The PDK used here is IHP SG13G2 with a modified .lib file: the timing, capacitance and power values were changed, while the .lef, .gds and wire RC files are unchanged. All results below are for the modified .lib, and differ from what the original PDK gives.

--- config.mk ---
export PLATFORM = ihp-sg13g2
export DESIGN_NAME = retnuo_cl
export DESIGN_NICKNAME = d
export VERILOG_FILES = /design/src/rtl/retnuo_cl.sv
export SDC_FILE = /design/constraint.sdc
export NUM_CORES = 1
export LEC_CHECK = 0
export ABC_AREA = 1
export BUFFER_PORTS_ARGS = -buffer_cell sg13g2_buf_2
export CAP_MARGIN = 20
export CORE_AREA = 18 18 81 84
export CTS_BUF_LIST = sg13g2_buf_16
export CTS_CLUSTER_DIAMETER = 120
export DETAILED_ROUTE_END_ITERATION = 10
export DIE_AREA = 0 0 99 102
export LIB_FILES = /design/modified/sg13g2_stdcell_typ_1p20V_25C.lib
export PLACE_DENSITY = 0.67
export SYNTH_ARGS = -nofsm -noshare
export SYNTH_HDL_FRONTEND = slang
export SYNTH_SLANG_ARGS = --single-unit
--- constraint.sdc ---
create_clock -name clk -period 0.8 [get_ports clk]
set_clock_uncertainty 0.1 [all_clocks]
set_input_delay 0.08 -clock clk [delete_from_list [all_inputs] [get_ports clk]]
set_output_delay 0.08 -clock clk [all_outputs]
set_load 0.01 [all_outputs]
--- src/rtl/retnuo_cl.sv ---
// retnuo_cl: bit-reversal of the Spongent round-counter state.
// Reverses lfsr[WIDTH-1:0] into out[WIDTH-1:0] and zero-fills the upper
// bits. Registered by default with a one-cycle latency.
// Build option RETNUOCL_COMB_EN: out and out_valid become purely
// combinational (out = rev(lfsr), out_valid = en) for in-round use.
//
// Handshake: out_valid is a one-cycle strobe meaning "out holds a fresh
// result this cycle". There is no ready; every en is accepted and the
// consumer must take the result in the strobe cycle.
module retnuo_cl #(
    parameter int WIDTH = 16
) (
    input  logic        clk,
    input  logic        rst_n,
    input  logic        en,
    input  logic [15:0] lfsr,
    output logic [15:0] out,
    output logic        out_valid
);

    // Reject illegal widths at elaboration time.
    generate
        if (WIDTH < 1 || WIDTH > 16) begin : g_bad_width
            $error("retnuo_cl: WIDTH must be in 1..16");
        end
    endgenerate

    logic [15:0] rev;

    // Pure wiring: reverse the active bits, force the unused upper bits to 0.
    always_comb begin
        rev = '0;
        for (int i = 0; i < WIDTH; i++) begin
            rev[i] = lfsr[WIDTH-1-i];
        end
    end

`ifdef RETNUOCL_COMB_EN
    // Zero-latency mode: the surrounding core registers the state itself.
    assign out       = rev;
    assign out_valid = en;

    // Clock and reset are intentionally not used in this mode.
    logic unused_comb;
    assign unused_comb = &{1'b0, clk, rst_n};
`else
    // Capture register: reset clears, en loads the reversed value, else hold.
    always_ff @(posedge clk) begin
        if (!rst_n) begin
            out       <= '0;
            out_valid <= 1'b0;
        end else begin
            if (en) begin
                out <= rev;
            end
            out_valid <= en;
        end
    end
`endif

    // Bits of lfsr above WIDTH never reach the output.
    logic unused_lfsr;
    assign unused_lfsr = &{1'b0, lfsr};

endmodule

--- ihp-sg13g2_excerpts/config.mk ---
# From ihp-sg13g2/config.mk (excerpt)
# A value set with ?= is a default, which the design's own settings replace.
export DONT_USE_CELLS += \
sg13g2_lgcp_1 \
sg13g2_sighold \
sg13g2_slgcp_1 \
sg13g2_dfrbp_2
export IO_PLACER_V ?= Metal2
export IO_PLACER_H ?= Metal3
export MIN_ROUTING_LAYER    ?= Metal2
export MAX_ROUTING_LAYER    ?= Metal5
--- ihp-sg13g2_excerpts/tech.lef ---
# From ihp-sg13g2/lef/sg13g2_tech.lef (excerpt)
LAYER Metal2
  TYPE ROUTING ;
  DIRECTION VERTICAL ;
  PITCH 0.48 ;
  WIDTH 0.20 ;
END Metal2
LAYER Metal3
  TYPE ROUTING ;
  DIRECTION HORIZONTAL ;
  PITCH 0.42 ;
  WIDTH 0.20 ;
END Metal3
LAYER Metal4
  TYPE ROUTING ;
  DIRECTION VERTICAL ;
  PITCH 0.48 ;
  WIDTH 0.20 ;
END Metal4
LAYER Metal5
  TYPE ROUTING ;
  DIRECTION HORIZONTAL ;
  PITCH 0.42 ;
  WIDTH 0.20 ;
END Metal5
# From ihp-sg13g2/lef/sg13g2_stdcell.lef (excerpt)
SITE CoreSite
  CLASS CORE ;
  SIZE 0.48 BY 3.78 ;
END CoreSite
--- ihp-sg13g2_excerpts/setRC.tcl ---
# From ihp-sg13g2/setRC.tcl (excerpt)
# kohm/um and pF/um, for estimates until the routed wires are extracted.
set_layer_rc -layer Metal2 -resistance 2.53519E-03 -capacitance 1.69121E-04
set_layer_rc -layer Metal3 -resistance 1.54329E-03 -capacitance 1.82832E-04
set_layer_rc -layer Metal4 -resistance 6.31424E-04 -capacitance 1.66454E-04
set_layer_rc -layer Metal5 -resistance 6.84051E-04 -capacitance 8.57431E-05
set_wire_rc -signal -resistance 2.07259E-03 -capacitance 1.73072E-04
set_wire_rc -clock -resistance 2.48603E-03 -capacitance 1.44812E-04
--- ihp-sg13g2_excerpts/modified/cells.lib ---
/* Modified .lib (not the original IHP SG13G2 values) */
/* Excerpt of the modified library that the flow read. Cells: for some kinds of gate, the type with
   the most instances after synthesis of run 1. It also covers part of the worst setup path after
   layout of run 1. Delay tables are given for some arcs of that path, cut to the rows and columns
   near its slews and loads. Further tables are examples, with their first few index points only.
   Everything else is left out. */
/* /design/modified/sg13g2_stdcell_typ_1p20V_25C.lib (modified) */
library (sg13g2_stdcell_typ_1p20V_25C) {
  delay_model : table_lookup;
  capacitive_load_unit (1,pf);
  leakage_power_unit : "1pW";
  time_unit : "1ns";
  voltage_unit : "1V";
  nom_voltage : 1.2;
  power_lut_template (POWER_7x7ds1) {
    variable_1 : input_transition_time;
    variable_2 : total_output_net_capacitance;
  }
  lu_table_template (TIMING_DELAY_7x7ds1) {
    variable_1 : input_net_transition;
    variable_2 : total_output_net_capacitance;
  }
  power_lut_template (passive_POWER_7x1ds1) {
    variable_1 : input_transition_time;
  }
  cell (sg13g2_buf_2) {
    area : 9.072;
    pin (X) {
      direction : "output";
      function : "A";
      max_capacitance : 0.6;
      timing () {
        related_pin : "A";
        timing_sense : positive_unate;
        timing_type : combinational;
        cell_rise (TIMING_DELAY_7x7ds1) {
          index_1 ("0.0186, 0.0966");
          index_2 ("0.001, 0.0468");
          values ( \
            "0.0829811, 0.186779", \
            "0.138392, 0.24379" \
          );
        }
      }
    }
    pin (A) {
      direction : "input";
      capacitance : 0.00272403;
      rise_capacitance : 0.00276952;
      fall_capacitance : 0.00267854;
    }
  }
  cell (sg13g2_buf_8) {
    area : 23.5872;
    cell_leakage_power : 1281.48;
    pin (X) {
      direction : "output";
      function : "A";
      max_capacitance : 2.4;
    }
    pin (A) {
      direction : "input";
      capacitance : 0.00890841;
      rise_capacitance : 0.0090572;
      fall_capacitance : 0.00875963;
    }
  }
  cell (sg13g2_dfrbpq_1) {
    area : 48.9888;
    cell_leakage_power : 714.722;
    pin (Q) {
      direction : "output";
      function : "IQ";
      max_capacitance : 0.3;
      timing () {
        related_pin : "CLK";
        timing_sense : non_unate;
        timing_type : rising_edge;
        cell_rise (TIMING_DELAY_7x7ds1) {
          index_1 ("0.0186, 0.0966, 0.174");
          index_2 ("0.001, 0.0234");
          values ( \
            "0.12505, 0.177245", \
            "0.155106, 0.207762", \
            "0.175642, 0.2282" \
          );
        }
      }
    }
    pin (CLK) {
      direction : "input";
      capacitance : 0.00240962;
      rise_capacitance : 0.00258333;
      fall_capacitance : 0.00220696;
      internal_power () {
        rise_power (passive_POWER_7x1ds1) {
          index_1 ("0.0186, 0.0966, 0.174");
          values ( \
            "0.0127038, 0.0122596, 0.0122899" \
          );
        }
      }
    }
    pin (D) {
      direction : "input";
      capacitance : 0.00123507;
      rise_capacitance : 0.00122629;
      fall_capacitance : 0.00124386;
    }
    pin (RESET_B) {
      direction : "input";
      capacitance : 0.00442539;
      rise_capacitance : 0.00443403;
      fall_capacitance : 0.00441819;
    }
    ff (IQ,IQN) {
      clear : "RESET_B'";
      clocked_on : "CLK";
      next_state : "D";
    }
  }
  cell (sg13g2_inv_8) {
    area : 18.144;
    cell_leakage_power : 695.248;
    pin (Y) {
      direction : "output";
      function : "!(A)";
      max_capacitance : 2.4;
      timing () {
        related_pin : "A";
        timing_sense : negative_unate;
        timing_type : combinational;
        cell_rise (TIMING_DELAY_7x7ds1) {
          index_1 ("0.0186, 0.0966, 0.174");
          index_2 ("0.001, 0.1872, 0.312");
          values ( \
            "0.0197614, 0.1024, 0.154977", \
            "0.03636, 0.153688, 0.208392", \
            "0.04429, 0.194402, 0.25546" \
          );
        }
      }
    }
    pin (A) {
      direction : "input";
      capacitance : 0.0213282;
      rise_capacitance : 0.0217095;
      fall_capacitance : 0.0209468;
    }
  }
  cell (sg13g2_nand2_1) {
    area : 7.2576;
    cell_leakage_power : 111.306;
    pin (Y) {
      direction : "output";
      function : "!(A*B)";
      max_capacitance : 0.3;
      timing () {
        related_pin : "A";
        timing_sense : negative_unate;
        timing_type : combinational;
        cell_rise (TIMING_DELAY_7x7ds1) {
          index_1 ("0.0186, 0.0966");
          index_2 ("0.001, 0.0234, 0.039");
          values ( \
            "0.0213549, 0.0816487, 0.12229", \
            "0.0410833, 0.121742, 0.163834" \
          );
        }
      }
    }
    pin (A) {
      direction : "input";
      capacitance : 0.00317452;
      rise_capacitance : 0.0032204;
      fall_capacitance : 0.00312864;
    }
    pin (B) {
      direction : "input";
      capacitance : 0.00327593;
      rise_capacitance : 0.00340563;
      fall_capacitance : 0.00314622;
    }
  }
  cell (sg13g2_nor2_2) {
    area : 10.8864;
    cell_leakage_power : 262.06;
    pin (Y) {
      direction : "output";
      function : "!(A+B)";
      max_capacitance : 0.3;
      timing () {
        related_pin : "A";
        timing_sense : negative_unate;
        timing_type : combinational;
        cell_rise (TIMING_DELAY_7x7ds1) {
          index_1 ("0.0186, 0.0966, 0.174");
          index_2 ("0.001, 0.0234, 0.039");
          values ( \
            "0.0504251, 0.13594, 0.193997", \
            "0.080292, 0.175229, 0.234305", \
            "0.0954757, 0.205734, 0.268256" \
          );
        }
      }
      internal_power () {
        related_pin : "B";
        rise_power (POWER_7x7ds1) {
          index_1 ("0.0186, 0.0966");
          index_2 ("0.001, 0.0234");
          values ( \
            "0.00715291, 0.00851339", \
            "0.00707163, 0.0075561" \
          );
        }
      }
    }
    pin (A) {
      direction : "input";
      capacitance : 0.00481676;
      rise_capacitance : 0.00477881;
      fall_capacitance : 0.0048547;
    }
    pin (B) {
      direction : "input";
      capacitance : 0.00465159;
      rise_capacitance : 0.00477343;
      fall_capacitance : 0.00452973;
    }
  }
  cell (sg13g2_o21ai_1) {
    area : 9.072;
    cell_leakage_power : 202.624;
    pin (Y) {
      direction : "output";
      function : "!((A1+A2)*B1)";
      max_capacitance : 0.3;
      timing () {
        related_pin : "A1";
        timing_sense : negative_unate;
        timing_type : combinational;
        cell_rise (TIMING_DELAY_7x7ds1) {
          index_1 ("0.0186, 0.0966, 0.174");
          index_2 ("0.001, 0.0234");
          values ( \
            "0.0534732, 0.178902", \
            "0.0762786, 0.204826", \
            "0.0911072, 0.227012" \
          );
        }
      }
      internal_power () {
        related_pin : "B1";
        rise_power (POWER_7x7ds1) {
          index_1 ("0.0186, 0.0966, 0.174");
          index_2 ("0.001, 0.0234");
          values ( \
            "0.00181245, 0.00236207", \
            "0.00164831, 0.00210947", \
            "0.001807, 0.00195466" \
          );
        }
      }
    }
    pin (A1) {
      direction : "input";
      capacitance : 0.00296696;
      rise_capacitance : 0.00304848;
      fall_capacitance : 0.00288545;
    }
    pin (A2) {
      direction : "input";
      capacitance : 0.00293973;
      rise_capacitance : 0.00310424;
      fall_capacitance : 0.00277522;
    }
    pin (B1) {
      direction : "input";
      capacitance : 0.00282447;
      rise_capacitance : 0.00290367;
      fall_capacitance : 0.00274528;
    }
  }
  cell (sg13g2_tiehi) {
    area : 7.2576;
    cell_leakage_power : 72.5826;
    pin (L_HI) {
      direction : "output";
      function : "1";
    }
  }
}
(results with the modified .lib)
# Use of the excerpt's cells after synthesis of run 1
synth_cell_usage:
  columns: ["lib_cell", "count", "total_area_um2"]
  rows:
  - ["nor2_2", 20, 217.7]
  - ["dfrbpq_1", 17, 832.8]
  - ["o21ai_1", 16, 145.2]
  - ["buf_8", 3, 70.8]
  - ["inv_8", 1, 18.1]
  - ["nand2_1", 1, 7.3]
  - ["tiehi", 1, 7.3]
  - ["other types (3)", 15, 183.3]
  - ["all cells", 74, 1482.4]

# Worst setup path after layout of run 1, arc by arc
# Loads are pin plus wire capacitance. Wire resistance can move a delay away from a plain table lookup.
layout_launch:
  kind: "register to output"
  launch_clk_at_ns: 0.2038
layout_arcs:
  columns: ["lib_cell", "arc", "edge_in_out", "wire_delay_in_ns", "in_slew_ns", "fanout", "load_cap_pF", "arc_delay_ns"]
  rows:
  - ["dfrbpq_1", "CLK -> Q", "rise -> rise", 0.0000, 0.0295, 2, 0.0104, 0.1511]
  - ["buf_2", "A -> X", "rise -> rise", 0.0001, 0.0413, 1, 0.0132, 0.1268]
layout_capture:
  t_arrival_ns: 0.4820
  required_ns: 0.6200
  path_slack_ns: 0.1380

(results with the modified .lib)
==> run metrics, run 1 <==
Clk Latency, worst-skew pair 200 ps; CP Class reg -> out; post-CTS setup buffer count 0; first-pass GRT wire length 4.284 mm; Residual DRC 0; Cell Chain, Critical Path buf_2; gr usage total 0.04245; WP depth 1; fin. max-slew vios 0; Area after DPL 1849 um^2; Critical Path RT 620 ps; Crit Path Max Fanout 2; DR WL/cell 21.10 um; slowest CP cell dfrbpq_1; # IOs 36; antenna violations before repair 0; Seq/Total Area, Yosys 0.5618; CTS root buffer buf_16; fraction of layout cells with a size suffix above 1 0.5000; Vias/cell 4.440; Peak supply drop 0.003818 V; Core ar. 4010 um^2; overall routed net length 2.828 mm; Detail Route Antenna Nets 0; Synth-to-Final Area Change 41.13%; DR iter-0 viols 25; R2R Setup Slk 330 ps; Setup violations, final 0; Num CTS Buffers 5; FF-to-FF path depth 2; most common library cells after synthesis 20 x nor2_2, 17 x dfrbpq_1, 16 x o21ai_1; hold depth 3; Port Buffers 35; CP peak stage delay 150 ps; CTS tree done; post-cts gate resize count 0; slew margin rel. 0.9532; crit-path leading delay family flip-flops; DIE AREA 10100 um^2; distinct cell type count after synthesis 10; Hold Crit Class in -> reg; Final Hold Viols 0; post-layout instance area 2092 um^2; Tapcells 0; H-tree depth 2; Power Dens Cells 1369 nW/um^2; worst path buffer plus inverter count 1; synth top area cells dfrbpq_1 56%, nor2_2 15%, o21ai_1 9.8%; fillers 245; outcome finished clean; Pre-antenna DRT Iters 2; Avg Cell Area, Syn 20.03 um^2; P_leak 179.6 nW; Setup crit end kind output pin; final period utilization 0.8275; CTS Sinks 17; Top FF cell, synth dfrbpq_1; Initial Util 0.3697; Row Count 17; vias post-DR 595; clock transition at the registers of the reported paths 30 ps; total gr overflow 0; nets@finish 152; cell taking the most area after synthesis dfrbpq_1; largest net degree at the start of global routing 9; max-cap viol count 0; pins over their fanout limit 0; Die W 99 um; f_max 1.511 GHz; worst reg2reg path endpoint out[14]; hpwl dp 2.307 mm; Hold EP out[11]; element type at the critical path start flip-flop; # diodes 0; hold slack 4.845 ps; Slew @ Worst Pin 117.4 ps; clock buffer depth 2; hold wc startpoint lfsr[4]; share of the synthesized area in the top cell type 0.5618; RSZ-0062 raised after global routing false; post-synth design cell area 1482 um^2; die height 102 um; Yosys reg bits 17; WP data arrival 480 ps; top-count cell post-synth nor2_2; min cycle time layout 662.0 ps; Crit Reg-Reg Startpoint out[14]; vias in the first global route 630; yosys synthesis warning count 1; Mapped Cells 74; Final GP Congestion 0.4583
-- state kept, by name, summed over array words and instances, names as in the netlist --
name / count
out: 16
out_valid: 1
-- per-stage QoR --
stage / TNS, ps / cells / setup slack, ps / utilization / power [mW]
after global placement: 0 / 126 / 13.83 / 0.4611 / 1.615
after detailed placement: -0.1897 / 126 / -0.1897 / 0.4611 / 1.619
final: 0 / 134 / 138.0 / 0.5217 / 2.863
after CTS: 0 / 134 / 118.9 / 0.5217 / 2.886
after floorplan: 0 / 90 / 186.6 / - / 1.543
after global routing: 0 / 134 / 97.41 / 0.5217 / 2.937
-- final cells by class --
type	instances	area, um^2	share of cell area
multi-input cells	49	457.2	0.2186
tie cells	17	123.4	0.05898
clock buffers	5	226.8	0.1084
clock inverters	3	16.33	0.007806
inverters	2	23.59	0.01127
flip-flops and latches	17	832.8	0.3981
repair buffers	41	411.9	0.1969
-- worst max path at each step --
| stage | from | endpoint | slack, ps |
|---|---|---|---|
| after floorplan | en | out[10] | 190 |
| after global routing | out[12] | out[12] | 100 |
| final | out[9] | out[9] | 140 |
| after global placement | en | out[11] | 10 |
| after detailed placement | en | out[9] | -0.2 |
| after CTS | out[14] | out[14] | 120 |
-- routing by layer --
| layer | routed length, um | vias to the layer above | global-route usage |
|---|---|---|---|
| Metal5 | 0 | - | 0 |
| Metal4 | 9 | 0 | 0 |
| Metal3 | 926 | 2 | 0.05240 |
| Metal2 | 1891 | 242 | 0.1251 |
| Metal1 | - | 351 | - |
-- cells in the final DEF (no fill, tap or decap) --
cell type	netlist	final
nor2_1	12	12
tiehi	1	17
dfrbpq_1	17	17
buf_4	0	2
buf_16	2	5
inv_8	1	1
nor2_2	20	20
o21ai_1	16	16
inv_1	1	4
buf_2	0	37
nand2_1	1	1
buf_8	3	2
-- cell families (layout without fill, tap and decap cells) --
group,after synthesis,count (layout),share of synthesized area
flops,17,17,0.5618
other cells,1,17,0.004896
buf+inv,7,51,0.1248
compound gates,16,16,0.09792
simple gates,33,33,0.2105
-- tightest hold or removal path: cells and delay by family --
kind	cells	cell delay, ps
buf+inv	1	80
simple gates	2	100
-- power by group --
group | switching, mW | total (mW) | internal [mW]
clock network | 0.292 | 1.26 | 0.965
registers | 0.0158 | 1.41 | 1.39
logic | 0.0928 | 0.199 | 0.106
No activity file was read; power rests on OpenSTA's default activity.
==> run 2: changes to the inputs <==
- ABC_AREA: 1 -> 0
- PLACE_DENSITY: 0.67 -> unset
(results with the modified .lib)
==> run 2 against run 1 <==
Against the previous run: clock-buffer cell count unchanged; combinational power up 15%; first-iteration DRC count down 20%; die area unchanged; cell count down 15%; via count down 17%; synthesized cell count down 27%; clock power about the same; maximum frequency down 7.8%; worst hold slack better by 12 ps; critical endpoint is now out[1]; area after synthesis down 5.9%.
==> run metrics, run 2 <==
outcome finished clean; Mapped Cells 54 (-27%); hold slack 17.06 ps (+12.22 ps); total power 2.879 mW (+0.56%); distinct cell type count after synthesis 7 (-3); Residual DRC 0 (unchanged); Num CTS Buffers 5 (unchanged); total gr overflow 0 (unchanged); Port Buffers 35 (unchanged); overall routed net length 2.452 mm (-13%); DR WL/cell 21.51 um (+1.9%); Critical Path RT 810 ps (+190 ps); fin util 0.5118 (-0.009954); antenna violations before repair 0 (unchanged); f_max 1.393 GHz (-7.8%); Avg Cell Area, Syn 25.84 um^2 (+29%); crit-path leading delay family buffers and inverters; post-synth design cell area 1395 um^2 (-5.9%); fin. max-slew vios 0 (unchanged); Row Count 17 (unchanged); max-cap viol count 0 (unchanged); pins over their fanout limit 0 (unchanged); clock buffer depth 2 (unchanged); vias post-DR 495 (-17%); CP startpoint en; Setup violations, final 0 (unchanged); hpwl dp 2.020 mm (-12%); CP peak stage delay 280 ps (+130 ps); Seq/Total Area, Yosys 0.5969 (+0.03507); compound-cell area share of the yosys netlist 0 (-0.09792); post-layout instance area 2052 um^2 (-1.9%); Vias/cell 4.342 (-2.2%); gr usage total 0.03734 (-0.005111); H-tree depth 2 (unchanged); Die W 99 um (unchanged); CTS Sinks 17 (unchanged); Hold Crit Class in -> reg; Crit Path Max Fanout 8 (+6); worst path buffer plus inverter count 2 (+1); Power Dens Cells 1403 nW/um^2 (+2.5%); post-synthesis xor/xnor area fraction 0 (unchanged); element type at the critical path start input port; P_leak 181.6 nW (+1.1%); fillers 237 (-3.3%); simple-gate portion of the synthesized area 0.1105 (-0.09999); Cell Chain, Critical Path buf_2, buf_8, mux2_2, and2_1; Final Hold Viols 0 (unchanged); yosys synthesis warning count 1 (unchanged); Top FF cell, synth dfrbpq_1; DIE AREA 10100 um^2 (unchanged); CP Class in -> reg; Setup crit end kind flip-flop; CTS tree done; die height 102 um (unchanged); fraction of layout cells with a size suffix above 1 0.4386 (-0.06140); CTS root buffer buf_16; Crit Reg-Reg Startpoint out[1]; vias in the first global route 598 (-5.1%); sw frac 0.1272 (-0.01284); Clk Latency, worst-skew pair 200 ps (about the same); Pre-antenna DRT Iters 4 (+2); RSZ-0062 raised after global routing false; largest net degree at the start of global routing 9 (unchanged); Area after DPL 1809 um^2 (-2.2%); register name with the most flops out; post-synthesis mux area share 0.2172 (+0.2172); DR iter-0 viols 20 (-20%); clock share of power 0.436 (-0.003); Initial Util 0.3480 (-0.02172); # diodes 0 (unchanged); nets@finish 132 (-13%); setup TNS 0 ps (unchanged); Largest regs out (16), out_valid (1); WP data arrival 730 ps (+250 ps); Synth-to-Final Area Change 47.07%; Yosys reg bits 17 (unchanged); min cycle time layout 718.1 ps (+56.05 ps); Detail Route Antenna Nets 0 (unchanged); P_int 2.513 mW (+2.1%); # IOs 36 (unchanged); sequential power share 0.485 (-0.006); post-cts gate resize count 0 (unchanged); main combinational cell family by area after synthesis multiplexers; Core ar. 4010 um^2 (unchanged); cell taking the most area after synthesis dfrbpq_1; Tapcells 0 (unchanged); Peak supply drop 0.005845 V (+53%); clock transition at the registers of the reported paths 30 ps (about the same); Final GP Congestion 0.4860 (+6.0%); most common library cells after synthesis 17 x and2_1, 17 x dfrbpq_1, 9 x mux2_1; final period utilization 0.8976 (+0.07007); share of the synthesized area in the top cell type 0.5969 (+0.03507); Comb power frac 0.079 (+0.009); number of flip-flops under the largest register name 16 (unchanged); slowest CP cell mux2_2; post-CTS setup buffer count 0 (unchanged); slew margin rel. 0.9588 (+0.005637); leading cell types in the layout, fill and taps excluded 35 x buf_2, 17 x and2_1, 17 x dfrbpq_1, 17 x tiehi, 9 x mux2_1; Slew @ Worst Pin 103.2 ps (-14.14 ps); synth top area cells dfrbpq_1 60%, mux2_1 12%, and2_1 11%; hold buffers post-CTS 0; most common cell after layout, fill and taps aside buf_2; hold wc startpoint rst_n; P_sw 0.3662 mW (-8.7%); first-pass GRT wire length 3.902 mm (-8.9%)
[run 2: kinds of logic (layout without fill, tap and decap cells)]
| group | Yosys count | after routing |
|---|---|---|
| buffers and inverters | 3 | 47 |
| DFF | 17 | 17 |
| muxes | 16 | 16 |
| other | 1 | 17 |
| and+or+nand+nor | 17 | 17 |
[run 2: routing by layer]
layer / GRT usage / wire length, um / vias to the layer above
Metal1: - / - / 294
Metal5: 0 / 0 / -
Metal3: 0.06800 / 1252 / 4
Metal2: 0.08228 / 1177 / 197
Metal4: 0 / 22 / 0
[run 2: per-stage QoR]
stage | cells | worst slack (ps)
6_report | 114 | 81.91
5_1_grt | 114 | 44.18
4_1_cts | 114 | 78.81
3_5_place_dp | 106 | -133.7
3_3_place_gp | 106 | -120.3
2_1_floorplan | 70 | 28.69
[run 2: final timing paths]
path	slack, ps	endpoint	depth (start not counted)
worst max-delay path	80	out[1]	4
worst min-delay path	20	out[7]	2
worst max register to register	190	out[1]	2
worst min register to register	300	out[12]	2
[run 2: area by class of cell]
type	count	area [um^2]	area share
multi-input cells	33	457.2	0.2228
clock inverters	3	16.33	0.007958
clock buffers	5	226.8	0.1105
flip-flops and latches	17	832.8	0.4058
repair buffers	39	395.5	0.1927
tie cells	17	123.4	0.06012
[run 2: power by group through the flow]
stage | Sequential (mW) | Combinational [mW] | Clock (mW)
after CTS | 1.40 | 0.230 | 1.28
after global placement | 1.41 | 0.227 | 0
after floorplan | 1.42 | 0.145 | 0
after detailed placement | 1.41 | 0.228 | 0
final | 1.40 | 0.228 | 1.25
after global routing | 1.40 | 0.245 | 1.32
==> run 3: changes to the inputs <==
- clock period: 0.8 -> 0.92 ns (I/O delays scaled with it)
(results with the modified .lib)
==> run 3 against run 2 <==
Against the previous run: combinational power fell by 14%; sequential cell count did not move; clock power fell by 13%; critical path type unchanged; sequential power fell by 14%; via count rose by 1.6%; final area did not move; highest routed layer is now Metal3; sequential share of layout area did not move; routed wire length rose by 3.2%.
==> run metrics, run 3 (synthesis gave the netlist of run 2 again) <==
max-cap viol count 0 (unchanged); Cell Chain, Critical Path buf_2, dlygate4sd3_1, and2_1; Num CTS Buffers 5 (unchanged); Detail Route Antenna Nets 0 (unchanged); overall routed net length 2.530 mm (+3.2%); outcome finished clean; Crit Path Max Fanout 3 (-5); fraction of layout cells with a size suffix above 1 0.4261 (-0.01251); # IOs 36 (unchanged); slew margin rel. 0.9263 (-0.03251); Synth-to-Final Area Change 47.07% (unchanged); number of flip-flops under the largest register name 16 (unchanged); clock buffer depth 2 (unchanged); element type at the critical path start input port; Vias/cell 4.374 (+0.73%); final period utilization 0.9011; Die W 99 um (unchanged); Final Hold Viols 0 (unchanged); total gr overflow 0 (unchanged); DR WL/cell 22.00 um (+2.3%); setup TNS 0 ps (unchanged); Comb power frac 0.079 (about the same); min cycle time layout 829.0 ps; WP data arrival 850 ps (+120 ps); pins over their fanout limit 0 (unchanged); # diodes 0 (unchanged); fillers 231 (-2.5%); sequential power share 0.485 (about the same); first-pass GRT wire length 3.988 mm (+2.2%); P_int 2.184 mW (-13%); clock share of power 0.437 (about the same); DR iter-0 viols 20 (unchanged); Final Non-Filler Cells 115 (+0.88%); P_sw 0.3212 mW (-12%); CP peak stage delay 580 ps (+300 ps); largest net degree at the start of global routing 9 (unchanged); CTS Sinks 17 (unchanged); Peak supply drop 0.005866 V (+0.36%); post-CTS setup buffer count 0 (unchanged); die height 102 um (unchanged); Residual DRC 0 (unchanged); slowest CP cell dlygate4sd3_1; fin. max-slew vios 0 (unchanged); Power Dens Cells 1221 nW/um^2 (-13%); Pre-antenna DRT Iters 2 (-2); Final GP Congestion 0.4876 (+0.33%); Setup crit end kind flip-flop; post-layout instance area 2052 um^2 (unchanged); hpwl dp 2.048 mm (+1.4%); Slew @ Worst Pin 184.8 ps (+81.52 ps); H-tree depth 2 (unchanged); vias post-DR 503 (+1.6%); Hold Crit Class in -> reg; Initial Util 0.3480 (unchanged); placed insts 106 (unchanged); Core ar. 4010 um^2 (unchanged); R2R Setup Slk 310 ps (+120 ps); CTS tree done; Tapcells 0 (unchanged); sw frac 0.1282 (+0.001019); Port Buffers 35 (unchanged); nets@finish 133 (+0.76%); vias in the first global route 587 (-1.8%); gr usage total 0.03849 (+0.001147); DIE AREA 10100 um^2 (unchanged); Clk Latency, worst-skew pair 200 ps (about the same); Critical Path RT 940 ps (+130 ps); clock transition at the registers of the reported paths 30 ps (about the same); f_max 1.206 GHz; antenna violations before repair 0 (unchanged); Largest regs out (16), out_valid (1); most common cell after layout, fill and taps aside buf_2; Area after DPL 1793 um^2 (-0.90%); register name with the most flops out; Setup violations, final 0 (unchanged); P_leak 182.2 nW (+0.36%); hold slack 117.8 ps (+100.7 ps); Row Count 17 (unchanged); CTS root buffer buf_16; RSZ-0062 raised after global routing false; CP Class in -> reg; total power 2.505 mW (-13%); leading cell types in the layout, fill and taps excluded 35 x buf_2, 17 x and2_1, 17 x dfrbpq_1, 17 x tiehi, 9 x mux2_1
## run 3: layer usage
layer / vias up / wire length, um / track usage
Metal5: - / 0 / 0
Metal1: 299 / - / -
Metal2: 204 / 1250 / 0.08886
Metal4: 0 / 0 / 0
Metal3: 0 / 1279 / 0.06689
## run 3: what timing repair did
item	in CTS	in global routing
hold buffers	1	0
resized for setup	0	0
endpoints found under the setup margin	0	0
hold endpoints to repair	1	0
## run 3: power by group through the flow
stage                     combinational, mW  sequential (mW)  clock, mW
after floorplan                       0.126             1.23          0
after global placement                0.193             1.23          0
after detailed placement              0.195             1.23          0
after CTS                             0.199             1.22       1.11
after global routing                  0.214             1.22       1.15
final                                 0.197             1.21       1.09
## run 3: worst paths after layout
| check | startpoint | to | cells after the start |
|---|---|---|---|
| max | rst_n | out_valid | 3 |
| min reg2reg | out[14] | out[14] | 2 |
| max reg2reg | out[1] | out[1] | 2 |
| min | lfsr[9] | out[6] | 3 |
## run 3: cell type report
type	count	area [um^2]	share of cell area
Multi-Input combinational cell	33	457.2	0.2228
Clock inverter	3	16.33	0.007958
Timing Repair Buffer	40	395.5	0.1927
Tie cell	17	123.4	0.06012
Sequential cell	17	832.8	0.4058
Clock buffer	5	226.8	0.1105
## run 3: worst max-delay path, delay by kind of cell
kind	cells	cell delay [ps]
AND/OR/NAND/NOR	1	80
buffers and inverters	2	680
## run 3: through the flow
| stage | utilization | setup WS, ps |
|---|---|---|
| floorplan | - | 136.7 |
| global placement | 0.4471 | -11.78 |
| detailed placement | 0.4471 | -20.16 |
| CTS | 0.5118 | 117.6 |
| global route | 0.5118 | 74.60 |
| finish | 0.5118 | 91.02 |
